## config.mk

```make
export PLATFORM = asap7
export DESIGN_NAME = pipeline_hazard_ctrl
export DESIGN_NICKNAME = d
export VERILOG_FILES = /design/src/rtl/pipeline_hazard_ctrl.sv
export SDC_FILE = /design/constraint.sdc
export NUM_CORES = 1
export LEC_CHECK = 0
export ABC_AREA = 1
export BUFFER_PORTS_ARGS = -buffer_cell BUFx4_ASAP7_75t_R
export CORE_MARGIN = 2
export CORE_UTILIZATION = 49
export CORNER = WC
export CTS_CLUSTER_SIZE = 40
export DETAILED_ROUTE_END_ITERATION = 16
export GPL_TIMING_DRIVEN = 0
export PLACE_DENSITY = 0.82
export SLEW_MARGIN = 25
export SYNTH_ARGS = -nofsm -noshare
export SYNTH_HDL_FRONTEND = slang
export SYNTH_SLANG_ARGS = --single-unit
```

## constraint.sdc

```tcl
# times in ps, capacitances in fF
create_clock -name CLK -period 690 [get_ports CLK]
set_input_delay 207 -clock CLK [delete_from_list [all_inputs] [get_ports CLK]]
set_output_delay 207 -clock CLK [all_outputs]
set_load 3 [all_outputs]
```

## src/rtl/pipeline_hazard_ctrl.sv

```systemverilog
// Pipeline sequencer: per-stage write enables, flushes and next-PC select for the
// 5-stage core, plus halt tracking and a saturating stall-cycle counter.
module pipeline_hazard_ctrl #(
    parameter int STALL_CNT_W = 16,
    parameter int REG_W       = 5
) (
    input  logic                   CLK,
    input  logic                   nRST,
    input  logic                   ihit,
    input  logic                   dhit,
    input  logic                   mem_ren,
    input  logic                   mem_wen,
    input  logic                   mem_br_taken,
    input  logic                   mem_halt,
    input  logic                   ex_memread,
    input  logic [REG_W-1:0]       ex_rd,
    input  logic [REG_W-1:0]       id_rs,
    input  logic [REG_W-1:0]       id_rt,
    input  logic                   id_jump,
    output logic                   pc_wen,
    output logic [1:0]             pc_sel,
    output logic                   ifid_wen,
    output logic                   idex_wen,
    output logic                   exmem_wen,
    output logic                   memwb_wen,
    output logic                   ifid_flush,
    output logic                   idex_flush,
    output logic                   exmem_flush,
    output logic                   halted,
    output logic [STALL_CNT_W-1:0] stall_count
);

    localparam logic [1:0] RUN    = 2'd0;
    localparam logic [1:0] DWAIT  = 2'd1;
    localparam logic [1:0] HALTED = 2'd2;

    localparam logic [1:0] PC_SEQ    = 2'b00;
    localparam logic [1:0] PC_BRANCH = 2'b01;
    localparam logic [1:0] PC_JUMP   = 2'b10;

    logic [1:0] state;
    logic [1:0] state_nxt;
    logic       data_wait;
    logic       load_use;

    assign data_wait = (mem_ren | mem_wen) & ~dhit;
    assign load_use  = ex_memread && (ex_rd != '0) && ((ex_rd == id_rs) || (ex_rd == id_rt));

    always_comb begin
        pc_wen      = 1'b1;
        pc_sel      = PC_SEQ;
        ifid_wen    = 1'b1;
        idex_wen    = 1'b1;
        exmem_wen   = 1'b1;
        memwb_wen   = 1'b1;
        ifid_flush  = 1'b0;
        idex_flush  = 1'b0;
        exmem_flush = 1'b0;
        state_nxt   = state;

        if (!nRST || state == HALTED || data_wait) begin
            pc_wen    = 1'b0;
            ifid_wen  = 1'b0;
            idex_wen  = 1'b0;
            exmem_wen = 1'b0;
            memwb_wen = 1'b0;
            if (nRST && state != HALTED) begin
                state_nxt = DWAIT;
            end
        end else if (mem_halt) begin
            // Only MEM/WB moves so the HALT itself retires; everything behind it freezes.
            pc_wen    = 1'b0;
            ifid_wen  = 1'b0;
            idex_wen  = 1'b0;
            exmem_wen = 1'b0;
            state_nxt = HALTED;
        end else begin
            state_nxt = RUN;
            if (mem_br_taken) begin
                pc_sel      = PC_BRANCH;
                ifid_flush  = 1'b1;
                idex_flush  = 1'b1;
                exmem_flush = 1'b1;
            end else if (load_use) begin
                // A jump in ID waits behind the load-use bubble and is re-evaluated next cycle.
                pc_wen     = 1'b0;
                ifid_wen   = 1'b0;
                idex_flush = 1'b1;
            end else if (id_jump) begin
                pc_wen     = ihit;
                pc_sel     = PC_JUMP;
                ifid_flush = 1'b1;
            end else if (!ihit) begin
                pc_wen     = 1'b0;
                ifid_flush = 1'b1;
            end
        end
    end

    always_ff @(posedge CLK or negedge nRST) begin
        if (!nRST) begin
            state       <= RUN;
            halted      <= 1'b0;
            stall_count <= '0;
        end else begin
            state  <= state_nxt;
            halted <= (state_nxt == HALTED);
            if (!pc_wen && state != HALTED && stall_count != '1) begin
                stall_count <= stall_count + 1'b1;
            end
        end
    end

endmodule

```

==> metrics.csv, run 1 <==
stage;metric;value;unit
outcome;status;complete, no violations;
sta;fin_skew;6.712;ps
yosys;yosys_most_used_dff;DFFASRHQNx1;
yosys;ys_types;29;
critical_path;cp_common_cell;NOR2x1;
clocking;clock-root-buffer;BUFx2;
global_route;grt_pass1_vias;1700;
min_path;hold_depth;1;
power;ir_worst_vdd;0.0008763;V
yosys;synth_compound_area_share;14.33;%
power;p_leak;412.8;nW
yosys;synth_xor_area_share;16.19;%
yosys;async_flop_share;100.0;%
route;avgRoutedWirePerCell;1.475;µm
finish;fin_area;34.18;µm²
finish;drive_gt1_share;50.00;%
sta;worst_slew_pin_slew;140.3;ps
yosys;synth_fa_ha_area_share;0;%
yosys;synth_simple_gate_area_share;32.37;%
min_path;hold_path.class;reg2reg;
critical_path;reg2reg_depth;9;
floorplanning;die_h;11.26;µm
floorplanning;ios;52;
critical_path;crit_arrival;474;ps
sta;min_period_over_period;98.65;%
route;ant_nets;0;
global_route;grt-ovfl-total;0;
sta;setup_tns;0;ps
floorplanning;die_w;11.26;µm
clocking;cts_max_path_buffers;2;
critical_path;cp_num_buf_inv;4;
clocking;clock_latency;68;ps
global_route;grt_max_degree;23;
route;firstDrtPassIters;2;
clocking;cts_made_buffers;3;
finish;layout.nets;292;
sta;fin_crit;680.7;ps
critical_path;r2r_end;stall_count[10];
critical_path;critPathKind;in2out;
finish;fillers;276;
finish;multi_input_area;16.32;µm²
sta;rsz0062_at_grt;true;
place;gp_congestion;0.5318;
critical_path;cp_slowest_cell;XOR2x2;
critical_path;r2r_slack;153;ps
route;vias;1723;
sta;slew_viol_final;0;
sta;hold_viol;0;
finish;final_common_cell;BUFx4;
job;max_cap_violations;0;
min_path;min-delay-start;state[0];
power;power;0.1176;mW
critical_path;cp-start-kind;input port;
route;wl;469;µm
place;dp.cells;309;
yosys;ys_seq_elements;19;
critical_path;r2r_start;stall_count[1];
critical_path;crit_path_max_incr_delay;54;ps
critical_path;path_cells;BUFx4 > XOR2x2 > NOR2x2 > INVx2 > NOR2x1 > NOR2x1 > OAI21x1 > INVx1 > AND3x1 > BUFx6f;
yosys;ys_seq_area_share;27.86;%
clocking;cts_tree;built;
global_route;grt_pass1_wl;792;µm
min_path;whs_endpoint;state[0];
sta;max_freq;1469;MHz
route;viasPerCell;5.418;
route;drc;0;
clocking;cts.sinks;19;
floorplanning;fp.dieArea;126.9;µm²
finish;antennaDiodeCount;0;
critical_path;path_max_fanout;2;
clocking;holdBufCountCts;0;
route;drt_iter0_drc;24;
floorplanning;start_util;51.27;%
yosys;yosys_warnings;1;
place;postPlaceCellArea;33.32;µm²
critical_path;path_delay_family;simple AND/OR/NAND/NOR gates;
place;place_hpwl;407.4;µm
sta;slew_headroom;56.15;%
finish;syn_to_final_growth;32.21;%
clocking;htreeDepth;1;
yosys;synth_comb_area_leader;simple AND/OR/NAND/NOR gates;
power;power_density;3442;nW/µm²
finish;finalNonFillerCells;318;
critical_path;critPathCaptureType;primary output;
global_route;grt_use_total;4.821;%
finish;utilization;67.78;%
yosys;syn_inst;189;
yosys;avgSynthCellArea;0.1368;µm²
critical_path;cp.required;483;ps
place;portBuffers;50;
yosys;syn_area;25.85;µm²
floorplanning;rows;26;
finish;seq_area;7.203;µm²
floorplanning;core-area;50.42;µm²
sta;setup_viol;0;
clocking;clk_pin_slew;50;ps
finish;final_cell_mix;43 x BUFx4, 22 x INVx1, 20 x NAND2x1;
==> cell families (layout without fill, tap and decap cells) <==
| kind of cell | count (synthesis) | in the layout |
|---|---|---|
| DFF | 19 | 19 |
| and+or+nand+nor | 71 | 71 |
| xor gates and xnor gates | 26 | 26 |
| other | 1 | 19 |
| AOI/OAI and AO/OA | 33 | 33 |
| buffers and inverters | 39 | 98 |
==> metrics by stage <==
step | hold WS (ps) | setup slack [ps]
CTS | 99.83 | 0.2543
global route | 102.6 | -2.118
global placement | 98.07 | -80.71
floorplan | 95.43 | 2.947
finish | 100.0 | 9.316
detailed placement | 100.9 | -80.47
==> power by group <==
group	switching [mW]	internal [mW]	total [mW]
logic	0.0369	0.0355	0.0729
clock network	0.00762	0.00460	0.0122
registers	0.00547	0.0271	0.0326
==> synthesized netlist by cell type, types with 2 or more instances <==
| master | n | area share (%) |
|---|---|---|
| OA21x2 | 2 | 0.79 |
| NAND2x1 | 20 | 6.8 |
| INVx2 | 6 | 1.4 |
| AND2x2 | 5 | 1.7 |
| NOR2x1 | 14 | 4.7 |
| AND3x1 | 3 | 1.0 |
| OAI21x1 | 17 | 7.7 |
| NAND2x2 | 19 | 11 |
| XNOR2x2 | 7 | 4.3 |
| AO21x1 | 4 | 1.4 |
| BUFx2 | 5 | 1.4 |
| BUFx3 | 2 | 0.68 |
| DFFASRHQNx1 | 19 | 28 |
| NAND3x1 | 3 | 1.9 |
| XOR2x2 | 18 | 11 |
| INVx1 | 24 | 4.1 |
| AOI21x1 | 7 | 3.2 |
| NAND3x2 | 2 | 2.3 |
| NOR3x1 | 2 | 1.2 |
==> registers in the layout, summed over array words and instances, names as in the netlist <==
name	flops
halted	1
stall_count	16
state	2
==> worst max path at each step <==
stage | cells past startpoint | from | slack [ps] | end
2_1_floorplan | 8 | ex_rd[4] | 3 | pc_wen
3_3_place_gp | 8 | nRST | -81 | pc_wen
3_5_place_dp | 8 | nRST | -80 | pc_wen
4_1_cts | 10 | ex_rd[3] | 0.3 | pc_sel[1]
5_1_grt | 9 | ex_rd[2] | -2 | pc_sel[1]
6_report | 10 | id_rt[3] | 9 | pc_sel[1]
==> layer usage <==
layer / wire length [µm] / track usage, %
M2: 160 / 10.12
M3: 235 / 9.575
M4: 35 / 1.796
M5: 37 / 1.946
M6: 0 / 0
M7: 0 / 0
==> area by class of cell <==
type	count	share of cell area (%)
tie	19	2.432
sequential	19	21.08
tap	52	4.437
inverter	30	4.181
multi-input combinational	130	47.74
timing repair buffer	56	16.77
buffer	8	2.517
clock buffer	4	0.8532
==> worst register-to-register path: stages (launching register included) <==
cell and delay [ps]:
DFFASRHQNx1 118, NOR2x2 42, NAND3x2 40, NOR3x2 43
NAND3x2 36, OAI21x1 47, AOI21x1 87, BUFx12f 62
NAND2x2 22, NAND2x2 18
==> repair_timing <==
action,4_1_cts,5_1_grt
resized for setup,9,4
pin swaps,5,12
endpoints found under the setup margin,5,5
setup buffers,3,3
(Power assumes the default switching activity.)
==> inputs of run 2 (changes only) <==
- CELL_PAD_IN_SITES_DETAIL_PLACEMENT: default -> 0
- CELL_PAD_IN_SITES_GLOBAL_PLACEMENT: default -> 1
- CORE_UTILIZATION: 49 -> 38
==> run 2 against run 1 <==
Global-route usage decreased by 0.55 points; via count fell by 1.5%; non-clock buffer count down 1; design area grew 0.73%; worst setup slack better by 0.51 ps; core utilization decreased by 14 points; cell count grew 1.6%; sequential power hardly changed; flip-flop and latch count stayed put; critical path type unchanged; highest routed layer unchanged.
==> metrics.csv, run 2 (same netlist as run 1, synthesis figures left out) <==
stage;metric;value;unit;change
critical_path;cp_slowest_cell;AND3x1;;was XOR2x2
sta;rsz0062_at_grt;false;;was true
floorplanning;fp.dieArea;150.0;µm²;was 126.9 µm²
critical_path;r2r_end;stall_count[5];;was stall_count[10]
route;vias;1697;;was 1723
route;firstDrtPassIters;2;;unchanged
place;dp_slack;-84.48;ps;was -80.47 ps
route;wl_m2;180;µm;was 160 µm
min_path;hold_path.class;reg2reg;;unchanged
critical_path;critPathCaptureType;primary output;;unchanged
finish;top_register;stall_count;;unchanged
finish;drive_gt1_share;50.19;%;was 50.00%
finish;layout.nets;291;;was 292
global_route;grt_max_degree;23;;unchanged
critical_path;critPathKind;in2out;;unchanged
power;ir_worst_vdd;0.0009170;V;was 0.0008763 V
route;wl_m4;33;µm;was 35 µm
sta;hold_viol;0;;unchanged
critical_path;cp_common_cell;BUFx6f;;was NOR2x1
floorplanning;ios;52;;unchanged
route;viasPerCell;5.254;;was 5.418
floorplanning;die_h;12.25;µm;was 11.26 µm
floorplanning;die_w;12.25;µm;was 11.26 µm
floorplanning;start_util;40.49;%;was 51.27%
finish;largest_reg_flops;16;;unchanged
global_route;grt_use_total;4.274;%;was 4.821%
floorplanning;core-area;63.85;µm²;was 50.42 µm²
sta;min_period_over_period;98.58;%;was 98.65%
critical_path;crit_path_max_incr_delay;42;ps;was 54 ps
global_route;grt-ovfl-total;0;;unchanged
finish;largest_registers;stall_count: 16 flops, state: 2 flops, halted: 1 flops;;unchanged
clocking;htreeDepth;1;;unchanged
critical_path;crit_arrival;473;ps;was 474 ps
finish;final_cell_mix;37 x BUFx4, 22 x INVx1, 20 x NAND2x2;;was 43 x BUFx4, 22 x INVx1, 20 x NAND2x1
finish;finalNonFillerCells;323;;was 318
critical_path;path_max_fanout;22;;was 2
critical_path;r2r_start;stall_count[1];;unchanged
finish;fillers;365;;was 276
route;drc;0;;unchanged
clocking;cts_made_buffers;3;;unchanged
place;gp_congestion;0.5221;;was 0.5318
global_route;grt_pass1_wl;837;µm;was 792 µm
power;power_density;3435;nW/µm²;was 3442 nW/µm²
power;power;0.1183;mW;was 0.1176 mW
sta;fin_skew;6.907;ps;was 6.712 ps
sta;holdWs;98.50;ps;was 100.0 ps
critical_path;cp-start-kind;input port;;unchanged
route;ant_nets;0;;unchanged
finish;syn_to_final_growth;33.17;%;was 32.21%
clocking;clk_pin_slew;51;ps;was 50 ps
finish;utilization;53.92;%;was 67.78%
sta;worst_slack;9.828;ps;was 9.316 ps
sta;max_freq;1470;MHz;was 1469 MHz
clocking;cts_max_path_buffers;2;;unchanged
clocking;clock-root-buffer;BUFx2;;unchanged
finish;final_common_cell;BUFx4;;unchanged
critical_path;reg2reg_depth;9;;unchanged
global_route;grt_pass1_vias;1696;;was 1700
route;avgRoutedWirePerCell;1.529;µm;was 1.475 µm
critical_path;cp.required;483;ps;about the same
clocking;clock_latency;69;ps;was 68 ps
place;dp.cells;315;;was 309
place;portBuffers;50;;unchanged
route;wl;494;µm;was 469 µm
min_path;whs_endpoint;state[0];;unchanged
clocking;cts_tree;built;;unchanged
sta;fin_crit;680.2;ps;was 680.7 ps
critical_path;path_cells;BUFx6f > AND2x2 > AND3x1 > BUFx6f > OAI21x1 > INVx1 > AND3x1 > BUFx6f;;was BUFx4 > XOR2x2 > NOR2x2 > INVx2 > NOR2x1 > NOR2x1 > OAI21x1 > INVx1 > AND3x1 > BUFx6f
power;p_leak;411.9;nW;was 412.8 nW
job;max_cap_violations;0;;unchanged
critical_path;r2r_slack;150;ps;was 153 ps
route;m3_length;234;µm;was 235 µm
min_path;hold_depth;1;;unchanged
min_path;min-delay-start;state[0];;unchanged
clocking;cts.sinks;19;;unchanged
clocking;holdBufCountCts;0;;unchanged
floorplanning;rows;29;;was 26
route;drt_iter0_drc;23;;was 24
outcome;status;complete, no violations;;unchanged
place;place_hpwl;418.8;µm;was 407.4 µm
sta;setup_viol;0;;unchanged
sta;worst_slew_pin_slew;140.7;ps;was 140.3 ps
sta;slew_viol_final;0;;unchanged
finish;antennaDiodeCount;0;;unchanged
sta;slew_headroom;56.02;%;was 56.15%
run 2: cell types whose count changed in the layout (fill, tap and decap cells not counted), sizes merged:
cell | before | now
BUF | 68 | 67
run 2: power breakdown:
group	leakage (nW)	switching, mW	total [mW]	internal (mW)
combinational	369	0.0370	0.0729	0.0355
clock	3.77	0.00811	0.0127	0.00460
sequential	39.1	0.00558	0.0327	0.0270
total	412	0.0507	0.118	0.0671
run 2: critical path: cells and delay by family:
kind | cells | cell delay [ps]
AND/OR/NAND/NOR | 3 | 122
buffers and inverters | 4 | 115
AO/OA/AOI/OAI | 1 | 21
run 2: final cells by class:
cell class | instances | area, µm² | area share [%]
repair buffers | 55 | 5.715 | 16.60
well taps | 58 | 1.691 | 4.913
plain buffers | 8 | 0.8894 | 2.584
multi-input cells | 130 | 16.37 | 47.56
inverters | 30 | 1.429 | 4.151
clock buffers | 4 | 0.2916 | 0.8471
tie cells | 19 | 0.8311 | 2.414
flip-flops and latches | 19 | 7.203 | 20.92
run 2: stage by stage:
stage	cell area, µm²	setup TNS (ps)
global route	34.42	0
global placement	33.49	-183.9
detailed placement	33.49	-181.5
finish	34.42	0
CTS	34.38	0
floorplan	26.70	0
run 2: metal layers:
| metal | track usage (%) | part of all wire [%] | up-vias |
|---|---|---|---|
| M6 | 0 | 0 | 0 |
| M1 | - | - | 704 |
| M4 | 1.381 | 6.7 | 37 |
| M7 | 0 | 0 | - |
| M3 | 7.901 | 47 | 71 |
| M5 | 2.617 | 9.1 | 0 |
| M2 | 9.072 | 36 | 885 |
run 2: worst max path at each step:
stage                     startpoint   endpoint  cells after the start
after CTS                   ex_rd[4]  pc_sel[1]                      9
after floorplan             ex_rd[4]     pc_wen                      8
after detailed placement        nRST     pc_wen                      8
after global placement          nRST     pc_wen                      8
after global routing            nRST  pc_sel[1]                      8
final                           nRST  pc_sel[1]                      8
run 2: repair_timing:
item	4_1_cts	5_1_grt
gates resized for setup	11	9
setup buffers	5	0
pin swaps	10	16
endpoints found under the hold margin	0	0
endpoints found under the setup margin	5	4
==> inputs of run 3 (changes only) <==
--- a/config.mk
+++ b/config.mk
@@ -12,3 +12,3 @@
 export CORE_MARGIN = 2
-export CORE_UTILIZATION = 38
+export CORE_UTILIZATION = 46
 export CORNER = WC
@@ -17,3 +17,3 @@
 export GPL_TIMING_DRIVEN = 0
-export PLACE_DENSITY = 0.82
+export PLACE_DENSITY_LB_ADDON = 0.1
 export SLEW_MARGIN = 25
==> constraint.sdc (replaced) <==
# times in ps, capacitances in fF
create_clock -name CLK -period 830 [get_ports CLK]
set_input_delay 41.5 -clock CLK [delete_from_list [all_inputs] [get_ports CLK]]
set_output_delay 41.5 -clock CLK [all_outputs]
set_load 3 [all_outputs]
==> run 3 against run 2 <==
Global-route usage increased by 0.35 points; critical path depth stayed put; cell count fell by 1.9%; routed wire length fell by 2.8%; sequential share of layout area rose by 0.42 points; clock power is 17% lower; via count is 0.41% higher; worst setup slack improved by 240 ps; die area shrank 12%; worst hold slack got worse by 93 ps; largest cell class unchanged; largest power group unchanged.
==> metrics.csv, run 3 (same netlist as run 1, synthesis figures left out) <==
stage;metric;value;unit;change
finish;fin_area;33.75;µm²;was 34.42 µm²
floorplanning;die_w;11.50;µm;was 12.25 µm
critical_path;critPathKind;reg2out;;was in2out
finish;antennaDiodeCount;0;;unchanged
finish;final_cell_mix;50 x BUFx4, 24 x INVx1, 20 x NAND2x1;;was 37 x BUFx4, 22 x INVx1, 20 x NAND2x2
sta;fin_skew;7.611;ps;was 6.907 ps
global_route;grt_pass1_wl;810;µm;was 837 µm
critical_path;path_cells;NAND2x2 > AND2x2 > AND3x1 > BUFx6f > OAI21x1 > AOI21x1 > BUFx3 > BUFx4;;was BUFx6f > AND2x2 > AND3x1 > BUFx6f > OAI21x1 > INVx1 > AND3x1 > BUFx6f
clocking;post-cts-setup-buffers;0;;was 5
clocking;htreeDepth;1;;unchanged
finish;seq_area;7.203;µm²;unchanged
clocking;cts_made_buffers;3;;unchanged
finish;fillers;334;;was 365
critical_path;cp_num_buf_inv;3;;was 4
critical_path;r2r_start;stall_count[1];;unchanged
clocking;cts_max_path_buffers;2;;unchanged
place;place_hpwl;413.3;µm;was 418.8 µm
sta;slew_headroom;57.00;%;was 56.02%
route;drt_iter0_drc;48;;was 23
finish;largest_registers;stall_count: 16 flops, state: 2 flops, halted: 1 flops;;unchanged
sta;worst_slack;248.7;ps;was 9.828 ps
power;combinationalPowerShare;61.3;%;was 61.6%
critical_path;cp_slowest_cell;DFFASRHQNx1;;was AND3x1
finish;multi_input_area;16.26;µm²;was 16.37 µm²
sta;max_freq;1720;MHz;
critical_path;crit_arrival;540;ps;was 473 ps
power;p_switching;0.04199;mW;was 0.05073 mW
critical_path;critPathCaptureType;primary output;;unchanged
power;p_leak;400.5;nW;was 411.9 nW
sta;setup_viol;0;;unchanged
clocking;clock-root-buffer;BUFx2;;unchanged
finish;utilization;62.58;%;was 53.92%
global_route;grt_pass1_vias;1682;;was 1696
floorplanning;fp.dieArea;132.2;µm²;was 150.0 µm²
global_route;grt-ovfl-total;0;;unchanged
job;max_cap_violations;0;;unchanged
place;gp_congestion;0.5406;;was 0.5221
power;ir_worst_vdd;0.0007891;V;was 0.0009170 V
power;p_clk_share;10.8;%;about the same
finish;final_common_cell;BUFx4;;unchanged
clocking;clk_pin_slew;55;ps;was 51 ps
floorplanning;ios;52;;unchanged
outcome;status;complete, no violations;;unchanged
power;internal_power;0.05536;mW;was 0.06711 mW
power;power_density;2896;nW/µm²;was 3435 nW/µm²
clocking;cts_tree;built;;unchanged
critical_path;cp-startpoint;state[0];;was nRST
route;drc;0;;unchanged
clocking;clock_latency;70;ps;was 69 ps
sta;min_period_over_period;70.03;%;
finish;drive_gt1_share;48.29;%;was 50.19%
floorplanning;start_util;47.93;%;was 40.49%
route;ant_nets;0;;unchanged
clocking;cts_resized;0;;was 11
floorplanning;rows;27;;was 29
sta;rsz0062_at_grt;false;;unchanged
sta;slew_viol_final;0;;unchanged
min_path;hold_path.class;in2reg;;was reg2reg
critical_path;crit_path_max_incr_delay;125;ps;was 42 ps
global_route;grt_max_degree;20;;was 23
route;vias;1704;;was 1697
place;dp.cells;311;;was 315
route;wl;480;µm;was 494 µm
sta;worst_slew_pin_slew;137.6;ps;was 140.7 ps
route;viasPerCell;5.375;;was 5.254
power;p_sw_share;42.96;%;was 42.90%
sta;hold_viol;0;;unchanged
critical_path;path_max_fanout;10;;was 22
floorplanning;core-area;53.93;µm²;was 63.85 µm²
route;avgRoutedWirePerCell;1.514;µm;was 1.529 µm
route;wl_m4;68;µm;was 33 µm
critical_path;path_delay_family;buffers and inverters;;was simple AND/OR/NAND/NOR gates
floorplanning;die_h;11.50;µm;was 12.25 µm
clocking;cts.sinks;19;;unchanged
finish;top_register;stall_count;;unchanged
place;dp_slack;294.0;ps;was -84.48 ps
sta;holdWs;5.839;ps;was 98.50 ps
route;m3_length;208;µm;was 234 µm
critical_path;cp-start-kind;flop;;was input port
power;pwr-share-seq;27.8;%;was 27.6%
sta;fin_crit;581.3;ps;
finish;largest_reg_flops;16;;unchanged
sta;setup_tns;0;ps;unchanged
place;portBuffers;50;;unchanged
global_route;grt_use_total;4.623;%;was 4.274%
finish;layout.nets;289;;was 291
min_path;min-delay-start;mem_halt;;was state[0]
power;power;0.09775;mW;was 0.1183 mW
finish;finalNonFillerCells;317;;was 323
clocking;holdBufCountCts;2;;was 0
critical_path;cp.required;789;ps;was 483 ps
route;firstDrtPassIters;4;;was 2
finish;syn_to_final_growth;30.57;%;was 33.17%
place;postPlaceCellArea;33.32;µm²;was 33.49 µm²
route;wl_m2;183;µm;was 180 µm
## run 3: cell count changes in the layout (fill, tap and decap cells not counted), moves of 2 or more
cell / delta
BUFx3: +2
INVx2: -2
INVx1: +2
BUFx4f: -12
BUFx6f: -2
BUFx4: +13
BUFx2: -3
## run 3: worst paths after layout
check                             endpoint  slack, ps  cells after the start
hold reg to reg                   state[0]         98                      1
setup reg to reg            stall_count[9]        289                      9
max in group asynchronous   stall_count[3]        747                      3
setup / recovery                    pc_wen        249                      8
hold / removal                    state[1]          6                      2
min in group asynchronous  stall_count[11]         42                      3
## run 3: area by class of cell
class,instances,share of cell area (%)
sequential,19,21.34
multi-input combinational,130,48.16
inverter,30,4.147
tie,19,2.462
tap,54,4.665
timing repair buffer,52,15.55
clock buffer,4,0.8639
buffer,9,2.808
## run 3: metal layers
metal,share of wire (%),global-route usage [%]
M2,38,9.242
M3,43,8.523
M4,14,3.413
M5,4.2,1.616
M6,0,0
M7,0,0
## run 3: power by group through the flow
stage               clock network [mW]  registers [mW]  logic (mW)
floorplan                            0          0.0273      0.0460
global route                    0.0115          0.0276      0.0633
finish                          0.0106          0.0272      0.0599
CTS                             0.0109          0.0273      0.0609
detailed placement                   0          0.0279      0.0605
global placement                     0          0.0277      0.0604
## run 3: worst register-to-register path, stage delays in order, from the launching register on
cell and delay, ps:
DFFASRHQNx1 120, NOR2x2 42, NAND3x2 40, NOR3x2 44
NAND3x2 39, OAI21x1 46, AOI21x1 85, BUFx12f 61
NAND2x2 21, NAND2x2 17
